## src/rtl/sobel_pkg.sv

```systemverilog
// sobel_pkg: pixel, window-row and FSM state types shared by the line buffer, window builder and Sobel core.
package sobel_pkg;
    localparam int PIX_W = 24;
    typedef logic [PIX_W-1:0] pixel_t;
    typedef pixel_t [2:0] win_row_t;
    typedef enum logic [1:0] {S_IDLE, S_ACTIVE, S_DONE} state_t;
endpackage

```

## src/rtl/window_row_shift.sv

```systemverilog
// window_row_shift: 3-deep pixel shift register, oldest pixel in the top slice, newest in the bottom slice.
module window_row_shift #(
    parameter int DATA_WIDTH = 24
) (
    input  logic                    clk,
    input  logic                    rst_n,
    input  logic                    clr,
    input  logic                    en,
    input  logic [DATA_WIDTH-1:0]   din,
    output logic [3*DATA_WIDTH-1:0] dout
);
    logic [3*DATA_WIDTH-1:0] base;
    // A clear in the same cycle as an enable keeps the incoming pixel as the first column.
    assign base = clr ? '0 : dout;
    always_ff @(posedge clk or negedge rst_n)
        if (!rst_n) dout <= '0;
        else if (clr || en) dout <= en ? {base[2*DATA_WIDTH-1:0], din} : base;
endmodule

```

## src/rtl/sobel_window_builder.sv

```systemverilog
// sobel_window_builder: builds 3x3 windows from line-buffer row taps and flags windows fully inside the frame.
module sobel_window_builder
    import sobel_pkg::*;
#(
    parameter int WIDTH      = 100,
    parameter int HEIGHT     = 100,
    parameter int DATA_WIDTH = 24
) (
    input  logic                        clk,
    input  logic                        rst_n,
    input  logic                        sof,
    input  logic                        in_valid,
    input  logic [DATA_WIDTH-1:0]       row0,
    input  logic [DATA_WIDTH-1:0]       row1,
    input  logic [DATA_WIDTH-1:0]       row2,
    output logic [3*DATA_WIDTH-1:0]     win_top,
    output logic [3*DATA_WIDTH-1:0]     win_mid,
    output logic [3*DATA_WIDTH-1:0]     win_bot,
    output logic                        win_valid,
    output logic [$clog2(HEIGHT)-1:0]   ctr_row,
    output logic [$clog2(WIDTH)-1:0]    ctr_col,
    output logic                        frame_done,
    output logic                        busy
);
    localparam int RW = $clog2(HEIGHT);
    localparam int CW = $clog2(WIDTH);
    state_t state, state_nx;
    logic [RW-1:0] row_cnt, r, row_nx;
    logic [CW-1:0] col_cnt, c, col_nx;
    logic accept, eol, last;
    // sof restarts the position so a coincident sample is pixel (0,0).
    always_comb begin
        accept   = in_valid && (sof || state == S_ACTIVE);
        r        = sof ? '0 : row_cnt;
        c        = sof ? '0 : col_cnt;
        eol      = c == CW'(WIDTH - 1);
        last     = accept && eol && r == RW'(HEIGHT - 1);
        col_nx   = !accept ? c : eol ? '0 : c + 1'b1;
        row_nx   = (!accept || !eol) ? r : last ? '0 : r + 1'b1;
        state_nx = sof ? S_ACTIVE : state == S_ACTIVE ? (last ? S_DONE : S_ACTIVE) : S_IDLE;
    end
    always_ff @(posedge clk or negedge rst_n)
        if (!rst_n) begin
            state     <= S_IDLE;
            row_cnt   <= '0;
            col_cnt   <= '0;
            win_valid <= 1'b0;
            ctr_row   <= '0;
            ctr_col   <= '0;
        end else begin
            state     <= state_nx;
            row_cnt   <= row_nx;
            col_cnt   <= col_nx;
            win_valid <= accept && r >= RW'(2) && c >= CW'(2);
            if (accept) begin
                ctr_row <= r - 1'b1;
                ctr_col <= c - 1'b1;
            end
        end
    assign frame_done = state == S_DONE;
    assign busy       = state == S_ACTIVE;
    window_row_shift #(.DATA_WIDTH(DATA_WIDTH)) u_top (
        .clk(clk), .rst_n(rst_n), .clr(sof), .en(accept), .din(row0), .dout(win_top));
    window_row_shift #(.DATA_WIDTH(DATA_WIDTH)) u_mid (
        .clk(clk), .rst_n(rst_n), .clr(sof), .en(accept), .din(row1), .dout(win_mid));
    window_row_shift #(.DATA_WIDTH(DATA_WIDTH)) u_bot (
        .clk(clk), .rst_n(rst_n), .clr(sof), .en(accept), .din(row2), .dout(win_bot));
endmodule

```

## config.mk

```make
export PLATFORM = asap7
export DESIGN_NAME = sobel_window_builder
export DESIGN_NICKNAME = d
export VERILOG_FILES = /design/src/rtl/sobel_pkg.sv /design/src/rtl/window_row_shift.sv /design/src/rtl/sobel_window_builder.sv
export SDC_FILE = /design/constraint.sdc
export NUM_CORES = 1
export LEC_CHECK = 0
export BUFFER_PORTS_ARGS = -buffer_cell BUFx2_ASAP7_75t_R
export CORE_UTILIZATION = 47
export CORNER = BC
export DETAILED_ROUTE_END_ITERATION = 8
export HOLD_SLACK_MARGIN = 5.0
export PLACE_DENSITY_LB_ADDON = 0.2
export SYNTH_ARGS = -nofsm -noshare
export SYNTH_HDL_FRONTEND = slang
export SYNTH_SLANG_ARGS = --single-unit
```

## constraint.sdc

```tcl
# times in ps, capacitances in fF
create_clock -name clk -period 210 [get_ports clk]
set_input_delay 10.5 -clock clk [delete_from_list [all_inputs] [get_ports clk]]
set_output_delay 10.5 -clock clk [all_outputs]
set_load 2 [all_outputs]
```

* After elaboration in Yosys (flattened, before gate mapping) *
Cells that the tools add are included.

word-level totals
  bits in latches = 0
  flip-flop bits (word level) = 247
  bits in writable memories = 0
  memories kept = 0
  logic and storage cells = 49
  bits in read-only memories = 0
  bits of input ports = 76
  output and inout bits = 233

operators by class
  eq/ne operators = 4
  shift operators = 0
  mux-type cells = 15
  multiply operators = 0
  order comparisons = 2
  $add $sub $neg = 4
  div/mod/pow operators = 0
  reductions and logical operators = 12
  bitwise logic cells = 0

operators by type and width
  cell                   number
  $mux W72               6
  $mux W7                6
  $add A7 B1 Y7 const B  2
  $eq A7 B7 Y1 const B   2
  $ge A7 B2 Y1 const B   2
  $sub A7 B1 Y7 const B  2
  $mux W2                3
  $logic_and A1 B1 Y1    5
  $logic_or A1 B1 Y1     3
  $eq A2 B1 Y1 const B   1
  $eq A2 B2 Y1 const B   1
  $logic_not A1 Y1       2
  $reduce_and A2 Y1      1
  $reduce_bool A2 Y1     1

* Depth between registers and ports, before layout *
Gate-level depths: netlist of the first run.

  depth in word-level cells = 8
  gate-level depth with buffers = 6
  mapped depth without buffers = 4

* Cells and area by module *
A second synthesis of the first run with hierarchy kept.

second synthesis, totals
  cell total of the unflattened synthesis = 1157
  area total of the unflattened synthesis = 175.602 um^2

by module, submodules not included
  module                instances  cells an instance  sequential area each (um^2)  area an instance (um^2)
  window_row_shift      3          313                27.294                       48.551
  sobel_window_builder  1          218                11.751                       29.947

* Worst setup path after synthesis of the first run *
Ideal clock, no wire load.

  path type = register to register
  start point = register col_cnt[0]
  end point = register col_cnt[4]
  required time = 195.0 ps
  clock period less this slack = 184.8 ps
  cell stages (with the launch flop) = 7
  data arrival time = 169.8 ps
  path slack = 25.2 ps
  setup time = 15.0 ps
  path buffers = 2
  cell sequence = DFFASRHQNx1 > BUFx6f > OR2x2 > OR5x1 > BUFx6f > OR4x1 > NAND2x1

on the way
  word-level cells in the longest chain between the ends = 4
  elaborated cells on any way between the ends = 5
  those cells by class = add/sub (1); eq/ne (1); mux (3)

RTL lines
  what                                           RTL line                                                text
  from (decl)                                    sobel_window_builder.sv:29                              logic [CW-1:0] col_cnt, c, col_nx;
  from (signal assigned)                         sobel_window_builder.sv:53                              col_cnt <= col_nx;
  $mux W7 (*)                                    sobel_window_builder.sv:35                              c = sof ? '0 : col_cnt;
  $add A7 B1 Y7 or $eq A7 B7 Y1 (tied branches)  sobel_window_builder.sv:38, sobel_window_builder.sv:36
  $mux W7 (*) (2 in series)                      sobel_window_builder.sv:38                              col_nx = !accept ? c : eol ? '0 : c + 1'b1;
  via col_nx[4]                                  sobel_window_builder.sv:29

Mark *: on every way through the listed nets, which the timed path passes. The rest lies on a longest branch.
A chain may end at the register's enable or synchronous reset.

* Worst setup path after layout of the first run *
  start point = register state[0]
  end point = register u_mid.dout[42]

on the way
  word-level cells in the longest chain between the ends = 4
  elaborated cells on any way between the ends = 5
  those cells by class = eq/ne (1); mux (1); reduce/logical (3)

RTL lines
  what                                            RTL line                    text
  from (decl)                                     sobel_window_builder.sv:27  state_t state, state_nx;
  from (signal assigned)                          sobel_window_builder.sv:51  state <= state_nx;
  $eq A2 B1 Y1 (*)                                sobel_window_builder.sv:33  accept = in_valid && (sof || state == S_ACTIVE);
  $logic_or A1 B1 Y1 (*)                          sobel_window_builder.sv:33
  $logic_and A1 B1 Y1 (*)                         sobel_window_builder.sv:33
  $mux W72 or $logic_or A1 B1 Y1 (tied branches)  window_row_shift.sv:17      else if (clr || en) dout <= en ? {base[2*DATA_WIDTH-1:0], din} : base;
  to (signal assigned)                            window_row_shift.sv:17
  to (decl)                                       window_row_shift.sv:10      output logic [3*DATA_WIDTH-1:0] dout

Every way passes the cells marked *; elsewhere a longest branch is shown, timed or not.

==> results of run 1 <==
cells in the mapped netlist (all sizes together):
library cell and instances:
INV 248, DFFASRHQN 247, AO21 236, OA211 147, BUF 113, NOR2 86, AND3 83, AND4 12
XNOR2 11, OR2 8, OR4 7, OR5 7, AND5 6, AOI21 6, NAND2 6, OR3 6
AND2 5, OA21 4, AO31 3, OA31 3, AO32 1, OAI21 1, TIEHI 1, XOR2 1
cell usage in the layout, fill, tap and decap left out, types with 2 or more instances in the layout:
master and count:
OR4x1 6, AO21x2 2, AND4x1 10, XNOR2x2 10, AOI21x1 6, BUFx3 28
AND4x2 2, BUFx4 4, BUFx12 2, OR3x1 5, TIEHIx1 247, INVx1 246
NAND2x1 5, NOR2x1 86, OR2x2 7, OA211x2 147, OA31x2 3, AO21x1 234
OR5x1 7, BUFx8 31, BUFx4f 2, OA21x2 4, AND3x1 82, BUFx2 688
DFFASRHQNx1 247, AND5x1 5, BUFx6f 21, AND2x2 5, INVx2 2, AO31x2 3
INVx3 2
per-layer routing:
| metal | GRT usage [%] | wire [um] | up-vias |
|---|---|---|---|
| M1 | - | - | 5659 |
| M2 | 28.4 | 1580 | 8463 |
| M3 | 26.2 | 2450 | 1288 |
| M4 | 3.14 | 590 | 260 |
| M5 | 2.71 | 181 | 4 |
| M6 | 0.0137 | 0 | 4 |
| M7 | 0.136 | 7 | - |
cells by family (layout without fill, tap and decap cells):
logic type	Yosys count	count (layout)
compound gates	401	401
xor+xnor	12	12
buf+inv	361	1028
flops	247	247
other cells	1	247
simple gates	226	226
power by group through the flow:
stage | registers, W | clock network (W) | logic (W)
global route | 0.00144 | 0.00154 | 0.00102
finish | 0.00143 | 0.00148 | 0.000980
CTS | 0.00143 | 0.00149 | 0.000968
detailed placement | 0.00146 | 0 | 0.000815
floorplan | 0.00146 | 0 | 0.000555
global placement | 0.00146 | 0 | 0.000811
timing repair:
item	4_1_cts	5_1_grt
setup endpoints to repair	0	26
gates resized for setup	0	3
hold endpoints to repair	360	0
hold buffers	371	0
cell type report:
class	instances	area share, %
clock inverters	3	0.101
flip-flops and latches	247	38.2
inverters	248	4.44
repair buffers	729	22.5
clock buffers	48	2.88
multi-input cells	639	25.8
tie cells	247	4.41
well taps	142	1.69
worst max path at each step:
stage	slack (ps)	depth (start not counted)	to	startpoint
final	6	6	u_mid.dout[42]	state[0]
after detailed placement	13	6	u_mid.dout[63]	state[0]
after global routing	3	7	u_top.dout[0]	state[0]
after CTS	6	7	u_top.dout[22]	state[0]
after global placement	15	6	u_mid.dout[63]	state[0]
after floorplan	25	6	col_cnt[4]	col_cnt[0]
flip-flops by register name, indices dropped and copies added, names as in the netlist:
| signal | cells |
|---|---|
| win_valid | 1 |
| state | 2 |
| row_cnt | 7 |
| u_bot.dout | 72 |
| u_top.dout | 72 |
| ctr_row | 7 |
| u_mid.dout | 72 |
| col_cnt | 7 |
| ctr_col | 7 |
worst register-to-register path: cells and delay by family, from the launching register on:
| kind | cells | stage delay, ps |
|---|---|---|
| compound gates | 2 | 69 |
| buf+inv | 3 | 53 |
| flops | 1 | 51 |
| simple gates | 1 | 14 |
per-stage QoR:
stage	util (%)	worst slack, ps
6_report	66.2	5.95
5_1_grt	66.2	3.02
4_1_cts	66.2	5.93
3_5_place_dp	56.9	12.7
3_3_place_gp	56.9	15.1
2_1_floorplan	-	25.2
==> results.md, run 1 <==
- WP data required: 268 ps
- Unrepaired setup endpoints after global routing: no
- HP Class: in -> async
- Max Cap Viol: 0
- Sequential fraction of the synthesis area: 53.1%
- Max clock buf depth: 3
- XOR/XNOR Fraction of Synth Area: 1.10%
- Total Routing Usage GR: 12.4%
- Fin area: 245 sq um
- Combinational family with the most area after synthesis: compound AO/OA/AOI/OAI gates
- Critical path buffers and inverters: 3
- CTS tree: done
- Net Sw Frac: 30.5%
- Final Hold Fails: 0
- Yosys reg bits: 247
- Vias: 15700
- Placed Area: 211 sq um
- Post-synthesis compound-gate area fraction: 23.0%
- Mapped Cells: 1248
- Routability cong.: 0.577
- Post-placement cell count: 1881
- Worst-Margin Slew: 179 ps
- Max Clk Rate: 4900 MHz
- Maximum vdd ir drop: 5.17 mV
- DP Wirelength: 3060 um
- H-tree levels: 1
- DRC viols: 0
- Netlist cell types: 35
- Clk_skew: 6.29 ps
- Avg Cell Area, Syn: 0.141 sq um
- DRT Pass-1 Iters: 4
- FF-to-FF path depth: 6
- IO Count: 309
- WP data arrival: 262 ps
- CP max stage cell: DFFASRHQNx1
- Status: finished, final reports clean
- Hold_ws: 7.94 ps
- Row Count: 71
- Final slew viol count: 0
- R2r setup slk: 6 ps
- Die Y-Extent: 21.4 um
- Number of global-route vias before repair: 14400
- Total wire length: 4810 um
- Postcts setup bufs: 0
- Wire length per cell: 2.09 um
- Mapped cell area: 176 sq um
- Final setup TNS: 0 ps
- ANT cells: 0
- Largest net degree at the start of global routing: 60
- Iter 0 DRT Violations: 428
- Combinational fraction of design power: 25.1%
- Tmin final: 204 ps
- Synthesis-to-layout area growth: 39.1%
- R2R Path End: u_mid.dout[42]
- Layout cell share with drive strength beyond 1: 45.0%
- Worst r2r src: state[0]
- Crit path cell chain: INVx2, AO21x2, NAND2x2, BUFx3, BUFx6f, OA211x2
- Sw power: 0.00119 W
- CORE AREA: 371 sq um
- Largest area contributor in the netlist: DFFASRHQNx1
- Multi-input logic area: 63.2 sq um
- Synth warnings: 1
- Final setup fails: 0
- ANT nets after route: 0
- DIE AREA: 457 sq um
- Internal power: 0.00271 W
- Fin cells: 2303
- Max Fanout on Critical Path: 33
- CP max stage delay: 51 ps
- Final net count: 2217
- Initial Util: 47.6%
- Fill count: 1901
- Worst-Skew Late Latency: 76 ps
- CTS Buf Count: 29
- Adder-cell area share of the yosys netlist: 0%
- Clock group share of total power: 38.1%
- Register Area: 93.6 sq um
- Worst setup path category: reg -> reg
- Crit share post-route: 97.2%
- Clk sinks: 247
- Clock slew at reported path FFs: 13 ps
- Vias per cell: 6.81
- Max-slew headroom: 44.2%
- First-pass GRT wire length: 7470 um
- Cell family with most CP delay: compound AO/OA/AOI/OAI gates
- Synth top area cells: DFFASRHQNx1 53%, AO21x1 12%, OA211x2 9.7%, INVx1 6.2%, BUFx2 4.4%
- P_leak: 116 nW
- Crit. End Element: flip-flop
- Die X: 21.4 um
- CTS root buffer: BUFx4
- Power Total: 0.00390 W
- Startpoint Class: flip-flop
- GRT overflow: 0
- Port bufs: 308
- Synth top area share: 53.1%
- Simple-gate portion of the synthesized area: 11.7%
- Sequential Power Share: 36.8%
- PwrDens: 15900 nW/um^2
Note: power is estimated with default switching activity, not from simulation.
==> run 2, diff against run 1 <==
Clock period 210 ps to 204 ps, I/O delays scaled along.
==> run 2 against run 1 <==
Against the previous run:
- utilization increased by 0.24 points
- largest power group unchanged
- routed wire length decreased by 0.89%
- first-iteration DRC count decreased by 10%
- critical endpoint is now u_bot.dout[13]
==> results.md, run 2 (synthesized netlist as in run 1, its figures left out) <==
- H-tree levels: 1
- Max Clk Rate: 4940 MHz
- Final Hold Fails: 0
- Largest net degree at the start of global routing: 79
- Final setup TNS: 0 ps
- ANT nets after route: 0
- Wire length on M4: 558 um
- PwrDens: 16200 nW/um^2
- Die Y-Extent: 21.4 um
- Internal power: 0.00279 W
- Clk sinks: 247
- Final setup fails: 0
- Worst-Margin Slew: 218 ps
- Clock group share of total power: 37.7%
- Maximum vdd ir drop: 6.32 mV
- CTS root buffer: BUFx4
- DP Wirelength: 3020 um
- M3 wire len: 2340 um
- Combinational fraction of design power: 25.3%
- Hold depth: 7
- Biggest regs: u_bot.dout (72), u_mid.dout (72), u_top.dout (72)
- DRC viols: 0
- Routability cong.: 0.590
- P_leak: 118 nW
- CORE AREA: 371 sq um
- FF-to-FF path depth: 7
- GRT overflow: 0
- Crit share post-route: 99.3%
- Total wire length: 4770 um
- ANT cells: 0
- Vias: 15600
- Final slew viol count: 0
- DRT M2 WL: 1640 um
- Max-slew headroom: 31.8%
- Tmin final: 203 ps
- Vias per cell: 6.77
- Row Count: 71
- Total Routing Usage GR: 12.4%
- Wire length per cell: 2.07 um
- Worst-Skew Late Latency: 75 ps
- Fill count: 1859
- Net Sw Frac: 30.2%
- WP data required: 264 ps
- Final net count: 2224
- Number of global-route vias before repair: 14100
- Postcts setup bufs: 0
- Layout cell share with drive strength beyond 1: 45.1%
- Crit. End Element: flip-flop
- Util after Layout: 66.4%
- DIE AREA: 457 sq um
- IO Count: 309
- DRT Pass-1 Iters: 4
- Status: finished, final reports clean
- Sw power: 0.00121 W
- Max Cap Viol: 0
- Iter 0 DRT Violations: 385
- CTS tree: done
- Startpoint Class: flip-flop
- Sequential Power Share: 37.0%
- Most common cell after layout, fill and taps aside: BUFx2
- Max Fanout on Critical Path: 35
- Clk_skew: 5.73 ps
- HP Class: in -> reg
- Unrepaired setup endpoints after global routing: no
- Worst setup path category: reg -> reg
- Max clock buf depth: 3
- Initial Util: 47.6%
- Most frequent cells in the layout: 687 x BUFx2, 247 x DFFASRHQNx1, 247 x TIEHIx1
- WP data arrival: 262 ps
- Port bufs: 308
- First-pass GRT wire length: 7420 um
- Die X: 21.4 um
- Clock slew at reported path FFs: 12 ps
- Synthesis-to-layout area growth: 39.6%
- CTS Buf Count: 29
-- run 2: worst max-delay path, stage by stage, from the launching register on --
cell and delay (ps):
DFFASRHQNx1 46, INVx2 11, AO21x2 21, BUFx10 23, BUFx12f 18, AND3x1 22, BUFx2 14, AO21x1 11
-- run 2: layout make-up --
cell class	count	area (sq um)	share of cell area [%]
clock buffer	47	7.04	2.86
clock inverter	1	0.0729	0.0296
inverter	248	10.9	4.42
multi-input combinational	639	63.2	25.7
sequential	247	93.6	38.0
tap	142	4.14	1.68
tie	247	10.8	4.39
timing repair buffer	736	56.3	22.9
-- run 2: power groups by stage --
stage / Clock (W) / Sequential [W] / Combinational, W
final: 0.00150 / 0.00148 / 0.00101
after global routing: 0.00157 / 0.00148 / 0.00106
after CTS: 0.00151 / 0.00148 / 0.00100
after detailed placement: 0 / 0.00150 / 0.000843
after global placement: 0 / 0.00150 / 0.000839
after floorplan: 0 / 0.00150 / 0.000571
-- run 2: worst paths after layout --
| kind | from | endpoint | slack, ps |
|---|---|---|---|
| max in group asynchronous | rst_n | u_bot.dout[31] | 88 |
| hold / removal | row0[23] | u_top.dout[23] | 9 |
| setup reg to reg | state[0] | u_bot.dout[13] | 1 |
| hold reg to reg | ctr_row[3] | ctr_row[3] | 40 |
| setup / recovery | state[0] | u_bot.dout[13] | 1 |
| min in group asynchronous | rst_n | u_top.dout[65] | 14 |
-- run 2: timing repair --
action | 4_1_cts | 5_1_grt
setup endpoints to repair | 0 | 18
hold buffers | 372 | 0
gates resized for setup | 0 | 6
hold endpoints to repair | 344 | 0
-- run 2: metal layers --
layer | vias to the layer above | track usage, % | share of wire [%]
M1 | 5670 | - | -
M2 | 8489 | 29.2 | 34
M3 | 1214 | 25.1 | 49
M4 | 254 | 2.96 | 12
M5 | 0 | 3.54 | 4.9
M6 | 0 | 0 | 0
M7 | - | 0 | 0
-- run 2: stage by stage --
| step | instance area [sq um] | hold WS, ps | worst slack (ps) | total power, W | std cells |
|---|---|---|---|---|---|
| 3_3_place_gp | 212 | 22.5 | 14.4 | 0.00234 | 1887 |
| 2_1_floorplan | 187 | -6.70 | 19.2 | 0.00207 | 1494 |
| 5_1_grt | 246 | 5.54 | 2.12 | 0.00411 | 2307 |
| 6_report | 246 | 9.36 | 1.37 | 0.00399 | 2307 |
| 4_1_cts | 246 | 5.30 | 2.91 | 0.00399 | 2307 |
| 3_5_place_dp | 212 | 24.1 | 13.6 | 0.00235 | 1887 |
==> run 3, diff against run 2 <==
Settings changed: BUFFER_PORTS_ARGS -buffer_cell BUFx2_ASAP7_75t_R to -buffer_cell BUFx4_ASAP7_75t_R, CELL_PAD_IN_SITES_DETAIL_PLACEMENT from default to 1, CELL_PAD_IN_SITES_GLOBAL_PLACEMENT from default to 1, CORE_UTILIZATION 47 to 44.
==> run 3 against run 2 <==
Against the previous run:
- the flow now finishes with violations (setup timing)
- utilization fell by 2.9 points
- clock power grew 7%
- setup slack worse by 42 ps
- sequential cell count unchanged
- non-clock buffer count is 79 lower
- critical path depth is 2 lower
- via count increased by 0.72%
- clock skew down 0.91 ps
==> results.md, run 3 (synthesized netlist as in run 1, its figures left out) <==
- Largest net degree at the start of global routing: 139
- Tmin final: 245 ps
- CTS tree: done
- FF-to-FF path depth: 5
- Biggest regs: u_bot.dout (72), u_mid.dout (72), u_top.dout (72)
- Max clock buf depth: 3
- DRC viols: 0
- P_leak: 125 nW
- ANT cells: 0
- Total Routing Usage GR: 13.7%
- CTS root buffer: BUFx4
- IO Count: 309
- M3 wire len: 2910 um
- Fin area: 250 sq um
- Final setup TNS: -1722 ps
- Postcts setup bufs: 0
- Routability cong.: 0.570
- Total wire length: 5650 um
- Most frequent cells in the layout: 314 x BUFx2, 310 x BUFx4, 247 x DFFASRHQNx1, 247 x TIEHIx1, 246 x INVx1
- Die Y-Extent: 22.0 um
- First-pass GRT wire length: 8550 um
- Failing checks: setup timing
- Post-placement cell count: 1879
- Clk sinks: 247
- Clk_skew: 4.82 ps
- Combinational fraction of design power: 26.4%
- Iter 0 DRT Violations: 329
- Startpoint Class: flip-flop
- CTS Buf Count: 29
- ANT nets after route: 0
- Crit share post-route: 120%
- Row Count: 73
- DP Wirelength: 3290 um
- Maximum vdd ir drop: 6.25 mV
- Initial Util: 44.8%
- Sw power: 0.00125 W
- Number of global-route vias before repair: 15100
- Worst r2r src: state[0]
- Final net count: 2145
- GRT overflow: 0
- Clock group share of total power: 38.2%
- R2R Path End: u_mid.dout[38]
- CORE AREA: 394 sq um
- Most common cell after layout, fill and taps aside: BUFx2
- Net Sw Frac: 29.8%
- Vias: 15700
- Final setup fails: 73
- Die X: 22.0 um
- Worst setup path category: reg -> reg
- Max Fanout on Critical Path: 100
- DRT M2 WL: 1850 um
- Clock slew at reported path FFs: 13 ps
- Synthesis-to-layout area growth: 41.9%
- Status: finished with violations
- CP max stage cell: OA211x2
- Post-Place Worst Slack: 6.23 ps
- Final Hold Fails: 0
- DIE AREA: 485 sq um
- R2r setup slk: -41 ps
- Internal power: 0.00294 W
- WP data arrival: 310 ps
- Max Cap Viol: 0
- Vias per cell: 7.05
- PwrDens: 16700 nW/um^2
- Setup ws final: -40.5 ps
- WP data required: 270 ps
- HP Class: in -> async
- Final slew viol count: 0
- DRT Pass-1 Iters: 4
- CP max stage delay: 54 ps
- Max Clk Rate: 4090 MHz
- Layout cell share with drive strength beyond 1: 43.1%
- Placed Area: 220 sq um
- Port bufs: 308
- Crit. End Element: flip-flop
- Unrepaired setup endpoints after global routing: yes
- Sequential Power Share: 35.4%
- Wire length per cell: 2.53 um
- Worst-Margin Slew: 226 ps
- H-tree levels: 1
- Wire length on M4: 636 um
- Crit path cell chain: INVx2, AO21x2, NAND2x2, BUFx24, OA211x2
- Fill count: 3014
- Fin cells: 2234
- Max-slew headroom: 29.2%
- Worst-Skew Late Latency: 74 ps
## run 3: cell count changes in the layout (fill, tap and decap cells not counted), sizes merged
cell and change:
BUF -77
## run 3: area by class of cell
class	instances	area (sq um)	share of cell area, %
tie	247	10.8	4.32
multi-input combinational	639	63.2	25.3
sequential	247	93.6	37.4
clock inverter	1	0.102	0.0408
clock buffer	49	7.55	3.02
inverter	248	10.9	4.35
timing repair buffer	657	59.7	23.9
tap	146	4.26	1.70
## run 3: metrics by stage
step                util, %  total power, W  hold WS (ps)
floorplan                 -         0.00207         -6.70
global placement       55.8         0.00244          18.9
detailed placement     55.8         0.00246          19.0
CTS                    63.4         0.00416          5.07
global route           63.5         0.00430          5.88
finish                 63.5         0.00419          7.49
## run 3: critical path: cells and delay by family (launching register included)
kind,cells,cell delay (ps)
buf+inv,2,35
simple gates,1,13
flops,1,50
compound gates,2,78
## run 3: layer usage
layer / vias up / GRT usage (%) / share of wire (%)
M7: - / 0 / 0
M6: 2 / 0 / 0
M5: 2 / 3.70 / 4.6
M4: 252 / 4.05 / 11
M3: 1192 / 29.7 / 51
M2: 8777 / 29.3 / 33
M1: 5514 / - / -
## run 3: how the worst max path moves through the flow
| stage | start | to | slack (ps) | cells past startpoint |
|---|---|---|---|---|
| final | state[0] | u_mid.dout[38] | -41 | 5 |
| after global routing | state[0] | u_top.dout[18] | -1 | 7 |
| after CTS | state[0] | u_mid.dout[65] | 1 | 6 |
| after detailed placement | state[0] | u_mid.dout[65] | 6 | 6 |
| after global placement | state[0] | ctr_row[5] | 8 | 6 |
| after floorplan | col_cnt[0] | col_cnt[4] | 19 | 6 |
## run 3: what timing repair did
action,in CTS,in global routing
endpoints found under the setup margin,0,129
hold buffers,303,2
resized for setup,0,6
hold endpoints to repair,351,2
## run 3: power groups by stage
stage                     combinational (W)  sequential [W]  clock, W
after floorplan                    0.000571         0.00150         0
after global placement             0.000943         0.00150         0
after detailed placement           0.000951         0.00150         0
after CTS                           0.00108         0.00148   0.00160
after global routing                0.00115         0.00148   0.00166
final                               0.00111         0.00148   0.00160
